$ cat src/rtl/bank_byte_reader.sv
// Load unit front-end: fetches one 32-bit word from a memory bank and returns the
// selected byte/halfword/word, sign- or zero-extended, with error reporting.
module bank_byte_reader #(
  parameter int ADDR_W  = 10,
  parameter int TIMEOUT = 15
) (
  input  logic              clk,
  input  logic              rst_n,
  input  logic              req_valid,
  output logic              req_ready,
  input  logic [ADDR_W-1:0] req_addr,
  input  logic [1:0]        req_size,
  input  logic              req_signed,
  output logic              bank_rd_en,
  output logic [ADDR_W-3:0] bank_addr,
  input  logic              bank_ack,
  input  logic [31:0]       bank_rdata,
  output logic              rsp_valid,
  input  logic              rsp_ready,
  output logic [31:0]       rsp_data,
  output logic              rsp_err
);

  localparam logic [1:0] IDLE = 2'd0;
  localparam logic [1:0] READ = 2'd1;
  localparam logic [1:0] RESP = 2'd2;

  localparam logic [7:0] to_last = 8'(TIMEOUT - 1);

  logic [1:0]        state_reg;
  logic [1:0]        lane_reg;
  logic [1:0]        size_reg;
  logic              signed_reg;
  logic [7:0]        cnt_reg;
  logic [31:0]       rsp_data_reg;
  logic              rsp_err_reg;
  logic [ADDR_W-3:0] bank_addr_reg;
  logic              req_bad;

  function automatic logic [31:0] extract(input logic [31:0] w, input logic [1:0] a,
                                          input logic [1:0] sz, input logic sg);
    logic [7:0]  b;
    logic [15:0] h;
    logic [31:0] r;
    b = w[7:0];
    h = w[15:0];
    r = w;
    case (a)
      2'd0: b = w[7:0];
      2'd1: b = w[15:8];
      2'd2: b = w[23:16];
      default: b = w[31:24];
    endcase
    h = a[1] ? w[31:16] : w[15:0];
    case (sz)
      2'b00:   r = {{24{sg & b[7]}}, b};
      2'b01:   r = {{16{sg & h[15]}}, h};
      default: r = w;
    endcase
    return r;
  endfunction

  // Alignment/size errors are decided at acceptance so the bank is never touched.
  assign req_bad = (req_size == 2'b11) ||
                   (req_size == 2'b01 && req_addr[0]) ||
                   (req_size == 2'b10 && req_addr[1:0] != 2'b00);

  always_ff @(posedge clk) begin
    if (!rst_n) begin
      state_reg     <= IDLE;
      lane_reg      <= 2'b00;
      size_reg      <= 2'b00;
      signed_reg    <= 1'b0;
      cnt_reg       <= 8'd0;
      rsp_data_reg  <= 32'd0;
      rsp_err_reg   <= 1'b0;
      bank_addr_reg <= '0;
    end else begin
      case (state_reg)
        IDLE: begin
          if (req_valid) begin
            lane_reg   <= req_addr[1:0];
            size_reg   <= req_size;
            signed_reg <= req_signed;
            cnt_reg    <= 8'd0;
            if (req_bad) begin
              rsp_err_reg  <= 1'b1;
              rsp_data_reg <= 32'd0;
              state_reg    <= RESP;
            end else begin
              bank_addr_reg <= req_addr[ADDR_W-1:2];
              state_reg     <= READ;
            end
          end
        end
        READ: begin
          // An ack on the final allowed cycle still wins over the timeout.
          if (bank_ack) begin
            rsp_data_reg <= extract(bank_rdata, lane_reg, size_reg, signed_reg);
            rsp_err_reg  <= 1'b0;
            state_reg    <= RESP;
          end else if (cnt_reg == to_last) begin
            rsp_data_reg <= 32'd0;
            rsp_err_reg  <= 1'b1;
            state_reg    <= RESP;
          end else begin
            cnt_reg <= cnt_reg + 8'd1;
          end
        end
        RESP: begin
          if (rsp_ready) state_reg <= IDLE;
        end
        default: state_reg <= IDLE;
      endcase
    end
  end

  assign req_ready  = (state_reg == IDLE);
  assign bank_rd_en = (state_reg == READ);
  assign rsp_valid  = (state_reg == RESP);
  assign bank_addr  = bank_addr_reg;
  assign rsp_data   = rsp_data_reg;
  assign rsp_err    = rsp_err_reg;

endmodule

$ cat config.mk
export PLATFORM = asap7
export DESIGN_NAME = bank_byte_reader
export DESIGN_NICKNAME = d
export VERILOG_FILES = /design/src/rtl/bank_byte_reader.sv
export SDC_FILE = /design/constraint.sdc
export NUM_CORES = 1
export LEC_CHECK = 0
export BUFFER_PORTS_ARGS = -buffer_cell BUFx2_ASAP7_75t_R
export CAP_MARGIN = 10
export CORE_ASPECT_RATIO = 0.6
export CORE_MARGIN = 1
export CORE_UTILIZATION = 47
export CORNER = TC
export DETAILED_ROUTE_END_ITERATION = 8
export PLACE_DENSITY = 0.76
export SLEW_MARGIN = 20
export SYNTH_ARGS = -nofsm -noshare
export SYNTH_HDL_FRONTEND = slang
export SYNTH_SLANG_ARGS = --single-unit
export TNS_END_PERCENT = 100
$ cat constraint.sdc
# times in ps, capacitances in fF
create_clock -name clk -period 240 [get_ports clk]
set_input_delay 24 -clock clk [delete_from_list [all_inputs] [get_ports clk]]
set_output_delay 24 -clock clk [all_outputs]
set_load 10 [all_outputs]
$ cat asap7_excerpts/config.mk
# Excerpt of asap7/config.mk
# A value set with ?= is a default, which the design's own settings replace.
export DONT_USE_CELLS          = *x1p*_ASAP7* *xp*_ASAP7*
export DONT_USE_CELLS          += SDF* ICG*
export IO_PLACER_H             ?= M4
export IO_PLACER_V             ?= M5
export PLACE_DENSITY ?= 0.60
export MIN_ROUTING_LAYER       ?= M2
export MIN_CLK_ROUTING_LAYER   ?= M4
export MAX_ROUTING_LAYER       ?= M7
$ cat asap7_excerpts/tech.lef
# Excerpt of asap7/lef/asap7_tech_1x_201209.lef
LAYER M2
  TYPE ROUTING ;
  DIRECTION HORIZONTAL ;
  WIDTH 0.018 ;
  PITCH 0.045 0.036 ;
END M2
LAYER M3
  TYPE ROUTING ;
  DIRECTION VERTICAL ;
  PITCH 0.036 ;
  WIDTH 0.018 ;
END M3
LAYER M4
  TYPE ROUTING ;
  DIRECTION HORIZONTAL ;
  PITCH 0.048 ;
  WIDTH 0.024 ;
END M4
LAYER M5
  TYPE ROUTING ;
  DIRECTION VERTICAL ;
  PITCH 0.048 ;
  WIDTH 0.024 ;
END M5
LAYER M6
  TYPE ROUTING ;
  DIRECTION HORIZONTAL ;
  PITCH 0.064 ;
  WIDTH 0.032 ;
END M6
LAYER M7
  TYPE ROUTING ;
  DIRECTION VERTICAL ;
  PITCH 0.064 ;
  WIDTH 0.032 ;
  TYPE ROUTING ;
  DIRECTION VERTICAL ;
END M7
# Excerpt of asap7/lef/asap7sc7p5t_28_R_1x_220121a.lef
SITE asap7sc7p5t
  CLASS CORE ;
  SIZE 0.054 BY 0.270 ;
END asap7sc7p5t
$ cat asap7_excerpts/setRC.tcl
# Excerpt of asap7/setRC.tcl
# Resistance in kohm and capacitance in fF, per um of wire. Final timing uses extracted values instead.
set_layer_rc -layer M2 -resistance 4.62311E-02 -capacitance 1.84542E-01
set_layer_rc -layer M3 -resistance 3.63251E-02 -capacitance 1.53955E-01
set_layer_rc -layer M4 -resistance 2.03083E-02 -capacitance 1.89434E-01
set_layer_rc -layer M5 -resistance 1.93005E-02 -capacitance 1.71593E-01
set_layer_rc -layer M6 -resistance 1.18619E-02 -capacitance 1.76146E-01
set_layer_rc -layer M7 -resistance 1.25311E-02 -capacitance 1.47030E-01
set_wire_rc -signal -resistance 3.23151E-02 -capacitance 1.73323E-01
set_wire_rc -clock -resistance 5.13971E-02 -capacitance 1.44549E-01
$ cat asap7_excerpts/cells.lib
/* Excerpt of the cell library that the flow read, with its values unchanged. It holds, for a
   selection of cell families, the type with the most instances after synthesis of the first run.
   Some cells of the worst setup path after synthesis of the first run are included. Delay tables
   are given for some arcs of that path. Of an arc's conditions, only those that set its delay on
   the path are kept. Further tables are examples, with their first few index points only. All files
   have the units and conditions of the first. Other cells, attributes and tables are omitted. */
/* asap7/lib/NLDM/asap7sc7p5t_AO_RVT_TT_nldm_211120.lib.gz */
library (asap7sc7p5t_AO_RVT_TT_nldm_211120) {
  delay_model : table_lookup;
  capacitive_load_unit (1,ff);
  leakage_power_unit : "1pW";
  time_unit : "1ps";
  voltage_unit : "1V";
  nom_temperature : 25;
  nom_voltage : 0.7;
  operating_conditions (PVT_0P7V_25C) {
    process : 1;
    temperature : 25;
    voltage : 0.7;
  }
  cell (AO32x1_ASAP7_75t_R) {
    area : 0.11664;
    leakage_power () {
      value : 118.948;
    }
    pin (Y) {
      direction : output;
      function : "(A1 * A2 * A3) + (B1 * B2)";
    }
    pin (A1) {
      direction : input;
      capacitance : 0.502399;
    }
    pin (A2) {
      direction : input;
      capacitance : 0.416872;
    }
    pin (A3) {
      direction : input;
      capacitance : 0.465327;
    }
    pin (B1) {
      direction : input;
      capacitance : 0.443051;
    }
    pin (B2) {
      direction : input;
      capacitance : 0.401133;
    }
  }
}
/* asap7/lib/NLDM/asap7sc7p5t_INVBUF_RVT_TT_nldm_220122.lib.gz */
library (asap7sc7p5t_INVBUF_RVT_TT_nldm_211120) {
  lu_table_template (delay_template_7x7_x1) {
    variable_1 : input_net_transition;
    variable_2 : total_output_net_capacitance;
  }
  cell (BUFx12f_ASAP7_75t_R) {
    area : 0.26244;
    pin (Y) {
      direction : output;
      function : "A";
      timing () {
        related_pin : "A";
        timing_sense : positive_unate;
        timing_type : combinational;
        cell_fall (delay_template_7x7_x1) {
          index_1 ("5, 10, 20, 40, 80, 160, 320");
          index_2 ("5.76, 11.52, 23.04, 46.08, 92.16, 184.32, 368.64");
          values ( \
            "16.2531, 18.6136, 22.5512, 29.5339, 42.7988, 68.9533, 121.104", \
            "18.1214, 20.4883, 24.4453, 31.4325, 44.7167, 70.8636, 122.995", \
            "21.6225, 23.9807, 27.9103, 34.9016, 48.1752, 74.3416, 126.496", \
            "27.5888, 30.0249, 34.0631, 41.1239, 54.4568, 80.5981, 132.747", \
            "35.7581, 38.3931, 42.6129, 49.87, 63.2443, 89.4197, 141.538", \
            "46.9161, 49.8208, 54.4359, 61.9201, 75.4442, 101.596, 153.748", \
            "62.2664, 65.6266, 70.7808, 78.7848, 92.6449, 118.666, 170.649" \
          );
        }
      }
    }
    pin (A) {
      direction : input;
      capacitance : 2.34288;
    }
  }
  cell (INVx1_ASAP7_75t_R) {
    area : 0.04374;
    leakage_power () {
      value : 51.1588;
    }
    pin (Y) {
      direction : output;
      function : "!A";
    }
    pin (A) {
      direction : input;
      capacitance : 0.619928;
    }
  }
}
/* asap7/lib/NLDM/asap7sc7p5t_OA_RVT_TT_nldm_211120.lib.gz */
library (asap7sc7p5t_OA_RVT_TT_nldm_211120) {
  lu_table_template (delay_template_7x7_x1) {
    variable_1 : input_net_transition;
    variable_2 : total_output_net_capacitance;
  }
  cell (OA211x2_ASAP7_75t_R) {
    area : 0.11664;
    leakage_power () {
      value : 158.446;
    }
    pin (Y) {
      direction : output;
      function : "(A1 * B * C) + (A2 * B * C)";
      timing () {
        related_pin : "C";
        timing_sense : positive_unate;
        timing_type : combinational;
        when : "(A1 * A2 * B)";
        cell_fall (delay_template_7x7_x1) {
          index_1 ("5, 10, 20, 40, 80, 160, 320");
          index_2 ("1.44, 2.88, 5.76, 11.52, 23.04, 46.08, 92.16");
          values ( \
            "37.0058, 41.0607, 47.5157, 58.1901, 77.7215, 115.512, 190.652", \
            "38.6479, 42.7264, 49.1665, 59.8445, 79.4002, 117.215, 192.336", \
            "42.104, 46.1781, 52.5883, 63.3702, 82.926, 120.724, 195.861", \
            "49.774, 53.8421, 60.2916, 71.0875, 90.6308, 128.458, 203.58", \
            "64.0913, 68.2256, 74.6866, 85.4773, 104.973, 142.811, 217.838", \
            "86.499, 91.0953, 98.195, 109.334, 129.061, 166.855, 241.953", \
            "118.42, 123.889, 131.769, 143.737, 163.894, 201.632, 276.585" \
          );
        }
      }
    }
    pin (A1) {
      direction : input;
      capacitance : 0.488092;
    }
    pin (A2) {
      direction : input;
      capacitance : 0.516908;
    }
    pin (B) {
      direction : input;
      capacitance : 0.393812;
    }
    pin (C) {
      direction : input;
      capacitance : 0.404454;
    }
  }
}
/* asap7/lib/NLDM/asap7sc7p5t_SEQ_RVT_TT_nldm_220123.lib */
library (asap7sc7p5t_SEQ_RVT_TT_nldm_220123) {
  lu_table_template (delay_template_7x7) {
    variable_1 : input_net_transition;
    variable_2 : total_output_net_capacitance;
  }
  power_lut_template (passive_power_template_7x1) {
    variable_1 : input_transition_time;
  }
  cell (DFFHQNx1_ASAP7_75t_R) {
    area : 0.2916;
    leakage_power () {
      value : 229.737;
    }
    pin (QN) {
      direction : output;
      function : "IQN";
      timing () {
        related_pin : "CLK";
        timing_sense : non_unate;
        timing_type : rising_edge;
        cell_rise (delay_template_7x7) {
          index_1 ("5, 10, 20, 40, 80, 160, 320");
          index_2 ("0.72, 1.44, 2.88, 5.76, 11.52, 23.04, 46.08");
          values ( \
            "46.8856, 51.7585, 59.6949, 73.0025, 96.6372, 142.289, 233.065", \
            "48.6113, 53.4897, 61.4278, 74.7336, 98.3684, 144.016, 234.801", \
            "51.8696, 56.7494, 64.6866, 77.9935, 101.628, 147.28, 238.056", \
            "57.2704, 62.1524, 70.0953, 83.3979, 107.046, 152.682, 243.462", \
            "64.7174, 69.5804, 77.5282, 90.8352, 114.478, 160.117, 250.894", \
            "74.8327, 79.7006, 87.6505, 100.964, 124.6, 170.263, 261.046", \
            "88.0252, 92.9301, 100.866, 114.184, 137.832, 183.475, 274.383" \
          );
        }
      }
    }
    pin (CLK) {
      direction : input;
      capacitance : 0.474736;
      internal_power () {
        when : "(!D * !QN)";
        fall_power (passive_power_template_7x1) {
          index_1 ("5, 10, 20");
          values ( \
            "0.573837, 0.570405, 0.564506" \
          );
        }
      }
    }
    pin (D) {
      direction : input;
      capacitance : 0.558822;
    }
    ff (IQN,IQNN) {
      clocked_on : "CLK";
      next_state : "!D";
    }
  }
}
Use of the excerpt's cells after synthesis of the first run
- cells by type (library cell ; count ; area (sq um)):
    INVx1 ; 58 ; 2.537
    DFFHQNx1 ; 56 ; 16.330
    OA211x2 ; 24 ; 2.799
    AO32x1 ; 22 ; 2.566
    BUFx12f ; 1 ; 0.262
    other types (25) ; 200 ; 19.639
    all cells ; 361 ; 44.134

Worst setup path after synthesis of the first run, arc by arc
OpenSTA, ideal clock, no wires.
- path kind: register -> register
- launch clock arrival: 0.0 ps
- arcs (library cell ; arc ; edge in and out ; slew at the input (ps) ; load capacitance (fF) ; arc delay (ps)):
    DFFHQNx1 ; CLK->QN ; rise->rise ; 0.0 ; 4.10 ; 63.6
    NAND2x1 ; A->Y ; rise->fall ; 47.2 ; 0.95 ; 14.8
    OA211x2 ; B->Y ; fall->fall ; 14.3 ; 1.12 ; 37.4
    OR4x1 ; D->Y ; fall->fall ; 14.5 ; 1.20 ; 41.3
    BUFx6f ; A->Y ; fall->fall ; 17.6 ; 4.55 ; 21.7
    BUFx12f ; A->Y ; fall->fall ; 10.0 ; 9.94 ; 19.8
    OA211x2 ; C->Y ; fall->fall ; 11.2 ; 0.98 ; 37.8
    OAI22x1 ; B1->Y ; fall->rise ; 14.0 ; 0.56 ; 13.9
- arrival time: 250.2 ps
- required time: 219.7 ps
- setup slack: -30.5 ps

==> results of run 1 <==
[layer usage]
metal | vias to the layer above | GRT usage
M1 | 1526 | -
M2 | 2082 | 0.2485
M3 | 327 | 0.1681
M4 | 62 | 0.03550
M5 | 0 | 0.02920
M6 | 0 | 0
M7 | - | 0
[kinds of logic (layout without fill, tap and decap cells)]
group	count (synthesis)	count (layout)	synth area share
simple gates	99	100	0.2025
compound gates	119	119	0.3099
buf+inv	85	220	0.1103
xor+xnor	2	2	0.007268
flops	56	56	0.3700
[worst max path at each step]
stage	endpoint	slack, ps	cells past startpoint
2_1_floorplan	rsp_data[12]	-30	7
3_5_place_dp	rsp_data[18]	-39	6
3_3_place_gp	rsp_data[15]	-33	6
6_report	rsp_data[18]	-30	6
4_1_cts	rsp_data[23]	-29	6
5_1_grt	rsp_data[31]	-38	6
[repair_timing]
action,4_1_cts,5_1_grt
endpoints found under the setup margin,36,45
resized for setup,20,17
setup buffers,7,5
hold buffers,10,3
gates cloned,2,2
endpoints found under the hold margin,8,3
pin swaps,14,15
[layout by cell type (no fill, tap or decap)]
cell / n
AND2x2: 5
AND2x4: 8
AND2x6: 1
AND3x1: 14
AND4x1: 6
AND5x1: 1
AO21x1: 18
AO21x2: 1
AO32x1: 22
AOI211x1: 1
AOI21x1: 7
AOI221x1: 2
AOI22x1: 1
BUFx10: 1
BUFx12f: 2
BUFx2: 104
BUFx3: 31
BUFx4: 5
BUFx6f: 17
DFFHQNx1: 56
INVx1: 55
INVx2: 2
INVx3: 3
NAND2x1: 19
NAND2x2: 1
NOR2x1: 22
NOR3x1: 1
OA211x2: 24
OA21x2: 14
OA22x2: 1
OAI21x1: 19
OAI22x1: 9
OR2x2: 5
OR3x1: 11
OR4x1: 4
OR4x2: 1
OR5x1: 1
XOR2x2: 2
[area by class of cell]
class / instances / area share
inverters: 58 / 0.04449
multi-input cells: 221 / 0.4059
well taps: 54 / 0.02699
flip-flops and latches: 56 / 0.2799
clock buffers: 5 / 0.008748
clock inverters: 2 / 0.002499
repair buffers: 155 / 0.2314
[stage by stage]
step	hold WS (ps)	power [mW]	instance area [um^2]	std cells	setup TNS, ps
6_report	1.676	0.6826	58.33	551	-671.2
5_1_grt	0.2744	0.6989	58.33	551	-923.1
4_1_cts	0.4009	0.6684	56.93	542	-603.7
3_5_place_dp	50.55	0.5311	54.06	516	-1011
3_3_place_gp	48.98	0.5290	54.06	516	-810.8
2_1_floorplan	27.30	0.4768	44.34	361	-505.8
[power breakdown]
| part | switching [mW] | internal (mW) | total, mW |
|---|---|---|---|
| clock network | 0.0916 | 0.0419 | 0.134 |
| registers | 0.00667 | 0.290 | 0.297 |
| logic | 0.137 | 0.115 | 0.252 |
| total | 0.235 | 0.447 | 0.683 |
[worst max-delay path, delay by kind of cell, from the launching register on]
| kind | cells | cell delay, ps |
|---|---|---|
| simple gates | 2 | 78 |
| compound gates | 3 | 74 |
| flops | 1 | 74 |
| buf+inv | 1 | 28 |
==> metrics, run 1 <==
status=finished, violations left; failing checks=setup timing; clk buf depth=2; FF-to-FF setup slack=-30 ps; number of vias per cell=about 7.3; final hold violations=0; Final min period=269.8 ps; RSZ-0062 raised after global routing=true; Hold Crit Class=in -> reg; hold path startpoint=bank_rdata[27]; Fin Clk Skew=5.488 ps; starting density of the core=0.4853; RR Endpoint=rsp_data[18]; top layer reached by signal wires=M5; # fillers=just under 500; detailed router's first-iteration violation count=88; leak pwr=57.79 nW; pre-CTS setup slack=-39.22 ps; die area=137.9 um^2; n_diodes=0; Critical Path End Type=flop; GRT overflow=0; clk slew on worst S/H paths=31 ps; Post-synth top cells=INVx1 (58), DFFHQNx1 (56), OA211x2 (24); core area=90.94 um^2; Clock Sinks=56; synth top area cells=DFFHQNx1 (37%), OA211x2 (6.3%), AO32x1 (5.8%); Post-Syn Instances=361; Slew headroom=0.7942; first-pass GRT wire length=1.730 mm; Seq/Total Area, Yosys=0.3700; All-Layer GR Usage=0.09849; Die Span X=14.51 um; #FFs+latches synth=56; Mapped Area=44.13 um^2; row count=27; Setup crit start=lane_reg[1]; layout cell share with drive strength beyond 1=0.4588; Synth top area share=0.3700; Slowest cell on crit path=DFFHQNx1; clock buffer count from CTS=5; Synth Net Count=411; Final Cycle Share=1.124; HPWL after DPL=825.9 um; wire per inst=2.064 um; WL M4=between 150 and 200 um; # setup viols final=32; top_reg_cell synth=DFFHQNx1; later-pin clock latency in the skew report=61 ps; Ys Warns=1; R2R cell count=6; most area-hungry cell type in the Yosys netlist=DFFHQNx1; measured slew at the worst slew-check pin=65.84 ps; Max Slew Vio Count=0; WL M2=around 460 um; Final WS setup=-29.83 ps; total of max-cap violations=0; crit path max fanout=6; Routed Antenna Nets=0; Die H=9.506 um; # port buffers=93; CP max stage delay=~74 ps; Hold Path Depth=4; I/O Pins=94; final core utilization=0.6415; worst r2r src=lane_reg[1]; max reg flops=32; fin nets=547; maximum clock frequency=roughly 3700 MHz; critical path class=reg -> reg; vias=3,997; CP startpoint kind=flop; fraction of registers with async set or reset after synthesis=0; Critical Path AT=317 ps; syn avg cell area=0.1223 um^2; WP data required=287 ps; largest net degree at the start of global routing=28; register area=between 15 and 20 um^2; cell with the most instances after synthesis=INVx1; Initial DRT Pass Iterations=5; CTS tree=built; gp weighted congestion=about 0.57; worst-path cell chain=NAND2x1, OA211x2, OR4x2, BUFx6f, OAI21x1, AO32x1; root buf cell=BUFx4; vias in the first global route=3,612; multi-input logic area=roughly 24 um^2; Worst VDD drop=3.597 mV; DR DRC count=0; synth unique cells=30; area grow syn2layout=32.18%; pwr/cell area=11,700 mW/mm^2; Post-Route WL=1.137 mm; H-tree depth=2; M3 wire length=474 um; worst hold endpoint=rsp_data[27]
(Power assumes the default switching activity.)
==> run 2: changes to the inputs <==
--- a/config.mk
+++ b/config.mk
@@ -12,7 +12,7 @@
 export CORE_UTILIZATION = 47
 export CORNER = TC
 export DETAILED_ROUTE_END_ITERATION = 8
-export PLACE_DENSITY = 0.76
+export PLACE_DENSITY = 0.73
 export SLEW_MARGIN = 20
 export SYNTH_ARGS = -nofsm -noshare
 export SYNTH_HDL_FRONTEND = slang
==> constraint.sdc (replaced) <==
# times in ps, capacitances in fF
create_clock -name clk -period 300 [get_ports clk]
set_input_delay 30 -clock clk [delete_from_list [all_inputs] [get_ports clk]]
set_output_delay 30 -clock clk [all_outputs]
set_load 10 [all_outputs]
==> run 2 against run 1 <==
Compared with the run above: the run now ends clean; flip-flop and latch count unchanged; register-to-register slack better by 43 ps; critical path depth shrank 1; hold slack improved by 4.1 ps; power is 19% lower; combinational power shrank 35%; utilization shrank 5.6 points; first-iteration DRC count decreased by 10%; count of clock-buffer cells in the layout rose by 2; critical endpoint is now rsp_data[6].
==> metrics, run 2 (synthesis gave the netlist of run 1 again) <==
status=complete, no violations (was finished, violations left); leak pwr=48.50 nW (was 57.79 nW); later-pin clock latency in the skew report=61 ps (about the same); clk slew on worst S/H paths=33 ps (was 31 ps); area grow syn2layout=20.55% (was 32.18%); wire per inst=2.063 um (was 2.064 um); number of vias per cell=7.420 (was 7.254); Setup crit start=cnt_reg[0] (was lane_reg[1]); Critical Path AT=342 ps (was 317 ps); maximum clock frequency=3490 MHz (was 3706 MHz); Die H=9.506 um (unchanged); R2R cell count=5 (was 6); H-tree depth=2 (unchanged); RR Endpoint=rsp_data[6] (was rsp_data[18]); critical path's top delay family=compound AO/OA/AOI/OAI gates (was simple AND/OR/NAND/NOR gates); gp weighted congestion=0.5714 (was 0.5736); n_diodes=0 (unchanged); Clock Sinks=56 (unchanged); post-CTS setup repair buffer count=0 (was 7); Initial DRT Pass Iterations=4 (was 5); vias in the first global route=3,330 (was 3,612); Worst VDD drop=3.433 mV (was 3.597 mV); Slowest cell on crit path=DFFHQNx1 (unchanged); # setup viols final=0 (was 32); Power, Total=0.5559 mW (was 0.6826 mW); FF-to-FF setup slack=13 ps (was -30 ps); crit path to=rsp_data[6] (was rsp_data[18]); CP max stage delay=81 ps (was 74 ps); # port buffers=93 (unchanged); clk buf depth=2 (unchanged); GRT overflow=0 (unchanged); root buf cell=BUFx4 (unchanged); vias=3,777 (was 3,997); final hold violations=0 (unchanged); die area=137.9 um^2 (unchanged); total of max-cap violations=0 (unchanged); worst-path cell chain=AND5x1, NAND2x1, AOI22x1, AO21x1, OAI22x1 (was NAND2x1, OA211x2, OR4x2, BUFx6f, OAI21x1, AO32x1); detailed router's first-iteration violation count=79 (was 88); I/O Pins=94 (unchanged); Fin Clk Skew=4.722 ps (was 5.488 ps); critical path class=reg -> reg (unchanged); layout cell share with drive strength beyond 1=0.4000 (was 0.4588); WP data required=356 ps (was 287 ps); first-pass GRT wire length=1.617 mm (was 1.730 mm); fin nets=504 (was 547); setup total negative slack=0 ps (was -671.2 ps); Final min period=286.5 ps (was 269.8 ps); measured slew at the worst slew-check pin=138.6 ps (was 65.84 ps); Slew headroom=0.5669 (was 0.7942); most common cell after layout, fill and taps aside=BUFx2 (unchanged); max reg flops=32 (unchanged); Die Span X=14.51 um (unchanged); worst r2r src=cnt_reg[0] (was lane_reg[1]); pwr/cell area=10,450 mW/mm^2 (was 11,700 mW/mm^2); Final Cycle Share=0.9551 (was 1.124); largest net degree at the start of global routing=49 (was 28); RSZ-0062 raised after global routing=false (was true); HPWL after DPL=792.1 um (was 825.9 um); most frequent cells in the layout=BUFx2 (101), INVx1 (58), DFFHQNx1 (55) (was BUFx2 (104), DFFHQNx1 (56), INVx1 (55)); All-Layer GR Usage=0.09239 (was 0.09849); row count=27 (unchanged); CP startpoint kind=flop (unchanged); WP buf/inv=0 (was 1); crit path max fanout=10 (was 6); Max Slew Vio Count=0 (unchanged); Hold Crit Class=in -> reg (unchanged); Post-Route WL=1.050 mm (was 1.137 mm); clock buffer count from CTS=5 (unchanged); core area=90.94 um^2 (unchanged); logic depth of the worst path, buffers included=5 (was 6); starting density of the core=0.4853 (unchanged); CTS tree=built (unchanged); Critical Path End Type=flop (unchanged); DR DRC count=0 (unchanged); Routed Antenna Nets=0 (unchanged)
-- run 2: cell count changes in the layout (fill, tap and decap cells not counted), sizes merged --
cell	previous run	this run
BUF	160	120
INV	60	59
OR4	5	4
-- run 2: layer usage --
layer,wire [um],vias up,GRT usage
M7,0,-,0
M6,0,0,0
M5,39,0,0.02512
M4,160,50,0.04123
M3,421,303,0.1485
M2,428,1986,0.2387
M1,-,1438,-
-- run 2: area by class of cell --
cell class / count / area (um^2)
tap: 54 / 1.575
multi-input combinational: 220 / 22.93
clock inverter: 1 / 0.07290
timing repair buffer: 113 / 8.588
fill: 512 / 37.73
inverter: 58 / 2.537
sequential: 56 / 16.34
clock buffer: 7 / 1.152
-- run 2: per-stage QoR --
step | hold WS, ps | cell area [um^2] | utilization | std cells | setup slack, ps
6_report | 5.731 | 53.20 | 0.5851 | 509 | 13.47
5_1_grt | 4.440 | 53.20 | 0.5851 | 509 | 4.752
4_1_cts | 0.1951 | 53.11 | 0.5841 | 508 | 6.765
3_5_place_dp | 51.95 | 51.38 | 0.5650 | 493 | 8.244
3_3_place_gp | 51.98 | 51.38 | 0.5650 | 493 | 17.73
2_1_floorplan | 33.30 | 44.13 | - | 361 | 29.52
-- run 2: power breakdown --
part	switching (mW)	internal, mW	total, mW
combinational	0.100	0.0653	0.165
sequential	0.00645	0.232	0.239
clock	0.0728	0.0789	0.152
total	0.179	0.377	0.556
-- run 2: worst min-delay path by stage --
| stage | startpoint | end | slack [ps] | cells after the start |
|---|---|---|---|---|
| global placement | rsp_data[10] | rsp_data[10] | 52 | 1 |
| CTS | req_size[1] | size_reg[1] | 0.2 | 2 |
| global route | bank_rdata[11] | rsp_data[11] | 4 | 4 |
| floorplan | bank_ack | rsp_err | 33 | 1 |
| detailed placement | rsp_data[12] | rsp_data[12] | 52 | 1 |
| finish | bank_rdata[31] | rsp_data[31] | 6 | 4 |
-- run 2: timing repair --
| action | CTS | global route |
|---|---|---|
| endpoints found under the setup margin | 0 | 4 |
| hold buffers | 7 | 1 |
| hold endpoints to repair | 6 | 1 |
| resized for setup | 0 | 1 |
-- run 2: worst min-delay path, stage by stage --
cell and delay (ps):
BUFx2 17, NOR2x1 11, OAI21x1 9, AO32x1 19
==> run 3: changes to the inputs <==
--- a/config.mk
+++ b/config.mk
@@ -12,8 +12,7 @@
 export CORE_UTILIZATION = 47
 export CORNER = TC
 export DETAILED_ROUTE_END_ITERATION = 8
-export PLACE_DENSITY = 0.73
-export SLEW_MARGIN = 20
+export PLACE_DENSITY_LB_ADDON = 0.08
 export SYNTH_ARGS = -nofsm -noshare
 export SYNTH_HDL_FRONTEND = slang
 export SYNTH_SLANG_ARGS = --single-unit
==> run 3 against run 2 <==
Compared with the run above: non-clock buffer count increased by 2; largest cell class unchanged; design area increased by 0.36%; highest routed layer unchanged; power grew 0.36%; via count shrank 2.1%; register-to-register slack improved by 2 ps; critical path type unchanged; largest power group unchanged; die area stayed put; sequential power about the same; sequential share of layout area down 0.11 points.
==> metrics, run 3 (synthesis gave the netlist of run 1 again) <==
Hold Crit Class=in -> reg (unchanged); Die Span X=14.51 um (unchanged); starting density of the core=0.4853 (unchanged); multi-input logic area=22.93 um^2 (unchanged); Final min period=284.7 ps (was 286.5 ps); Post-Route WL=1.043 mm (was 1.050 mm); Worst VDD drop=2.813 mV (was 3.433 mV); most common cell after layout, fill and taps aside=BUFx2 (unchanged); final core utilization=0.5871 (was 0.5851); max reg flops=32 (unchanged); detailed router's first-iteration violation count=47 (was 79); CP startpoint kind=flop (unchanged); final hold violations=0 (unchanged); measured slew at the worst slew-check pin=106.0 ps (was 138.6 ps); H-tree depth=2 (unchanged); Clock Sinks=56 (unchanged); CTS tree=built (unchanged); vias in the first global route=3,378 (was 3,330); area grow syn2layout=20.98% (was 20.55%); Max Slew Vio Count=0 (unchanged); Layout Cells excl Fill=511 (was 509); Initial DRT Pass Iterations=3 (was 4); WP data required=348 ps (was 356 ps); fin nets=506 (was 504); Final Cycle Share=0.9489 (was 0.9551); clk slew on worst S/H paths=32 ps (was 33 ps); n_diodes=0 (unchanged); die area=137.9 um^2 (unchanged); wire per inst=2.041 um (was 2.063 um); RSZ-0062 raised after global routing=false (unchanged); maximum clock frequency=3513 MHz (was 3490 MHz); pwr/cell area=10,450 mW/mm^2 (about the same); Slew headroom=0.6689 (was 0.5669); # port buffers=93 (unchanged); core area=90.94 um^2 (unchanged); HPWL after DPL=805.7 um (was 792.1 um); worst-path cell chain=NAND2x1, OA211x2, OR4x1, BUFx3, OAI21x1, AO32x1 (was AND5x1, NAND2x1, AOI22x1, AO21x1, OAI22x1); Critical Path AT=332 ps (was 342 ps); WL M4=103 um (was 160 um); M3 wire length=406 um (was 421 um); total of max-cap violations=0 (unchanged); All-Layer GR Usage=0.09349 (was 0.09239); Routed Antenna Nets=0 (unchanged); layout cell share with drive strength beyond 1=0.4026 (was 0.4000); later-pin clock latency in the skew report=61 ps (about the same); most frequent cells in the layout=BUFx2 (100), INVx1 (58), DFFHQNx1 (55) (was BUFx2 (101), INVx1 (58), DFFHQNx1 (55)); Inst Count DP=496 (was 493); I/O Pins=94 (unchanged); largest net degree at the start of global routing=33 (was 49); critical path class=reg -> reg (unchanged); Fin Clk Skew=5.020 ps (was 4.722 ps); Slowest cell on crit path=DFFHQNx2 (was DFFHQNx1); setup total negative slack=0 ps (unchanged); Die H=9.506 um (unchanged); row count=27 (unchanged); leak pwr=48.85 nW (was 48.50 nW); Critical Path End Type=flop (unchanged); clk buf depth=2 (unchanged); # setup viols final=0 (unchanged); vias=3,698 (was 3,777); register area=16.34 um^2 (unchanged); number of vias per cell=7.237 (was 7.420); status=complete, no violations (unchanged); crit path max fanout=15 (was 10); GRT overflow=0 (unchanged); clock buffer count from CTS=5 (unchanged); WL M2=480 um (was 428 um); # fillers=534 (was 512); CP max stage delay=76 ps (was 81 ps); first-pass GRT wire length=1.626 mm (was 1.617 mm); DR DRC count=0 (unchanged); gp weighted congestion=0.5379 (was 0.5714); root buf cell=BUFx4 (unchanged)
run 3: layout make-up:
| cell class | count | share of cell area |
|---|---|---|
| inverter | 58 | 0.04751 |
| multi-input combinational | 220 | 0.4295 |
| timing repair buffer | 115 | 0.1644 |
| clock buffer | 7 | 0.02157 |
| clock inverter | 1 | 0.001365 |
| tap | 54 | 0.02949 |
| sequential | 56 | 0.3061 |
run 3: routing by layer:
| metal | share of wire | track usage |
|---|---|---|
| M7 | 0 | 0 |
| M6 | 0 | 0 |
| M5 | 0.050 | 0.03359 |
| M4 | 0.099 | 0.03521 |
| M3 | 0.39 | 0.1436 |
| M2 | 0.46 | 0.2478 |
run 3: critical path, delay by kind of cell, from the launching register on:
kind | cells | cell delay [ps]
AOI/OAI and AO/OA | 3 | 83
buffers and inverters | 1 | 45
DFF | 1 | 76
and+or+nand+nor | 2 | 62
run 3: worst paths after layout:
path | startpoint | endpoint | slack [ps] | depth (start not counted)
max | lane_reg[1] | rsp_data[22] | 15 | 6
max reg2reg | lane_reg[1] | rsp_data[22] | 15 | 6
min reg2reg | rsp_data[15] | rsp_data[15] | 52 | 1
min | bank_ack | rsp_err | 5 | 3
run 3: through the flow:
| stage | hold WS [ps] | setup slack (ps) | area (um^2) | total power, mW |
|---|---|---|---|---|
| final | 5.203 | 15.32 | 53.39 | 0.5580 |
| after global routing | 4.559 | 5.945 | 53.39 | 0.5719 |
| after CTS | 3.856 | 11.78 | 53.38 | 0.5591 |
| after detailed placement | 52.26 | 13.98 | 51.64 | 0.4133 |
| after global placement | 51.63 | 21.69 | 51.64 | 0.4127 |
| after floorplan | 33.30 | 29.52 | 44.13 | 0.3795 |
run 3: power by group:
group / internal, mW / switching [mW]
registers: 0.232 / 0.00619
clock network: 0.0789 / 0.0732
logic: 0.0664 / 0.101
total: 0.378 / 0.180
run 3: repair_timing:
item                                    CTS  global route
gates resized for setup                   0             1
setup buffers                             0             0
endpoints found under the setup margin    0             7
hold endpoints to repair                  7             0
hold buffers                              7             0
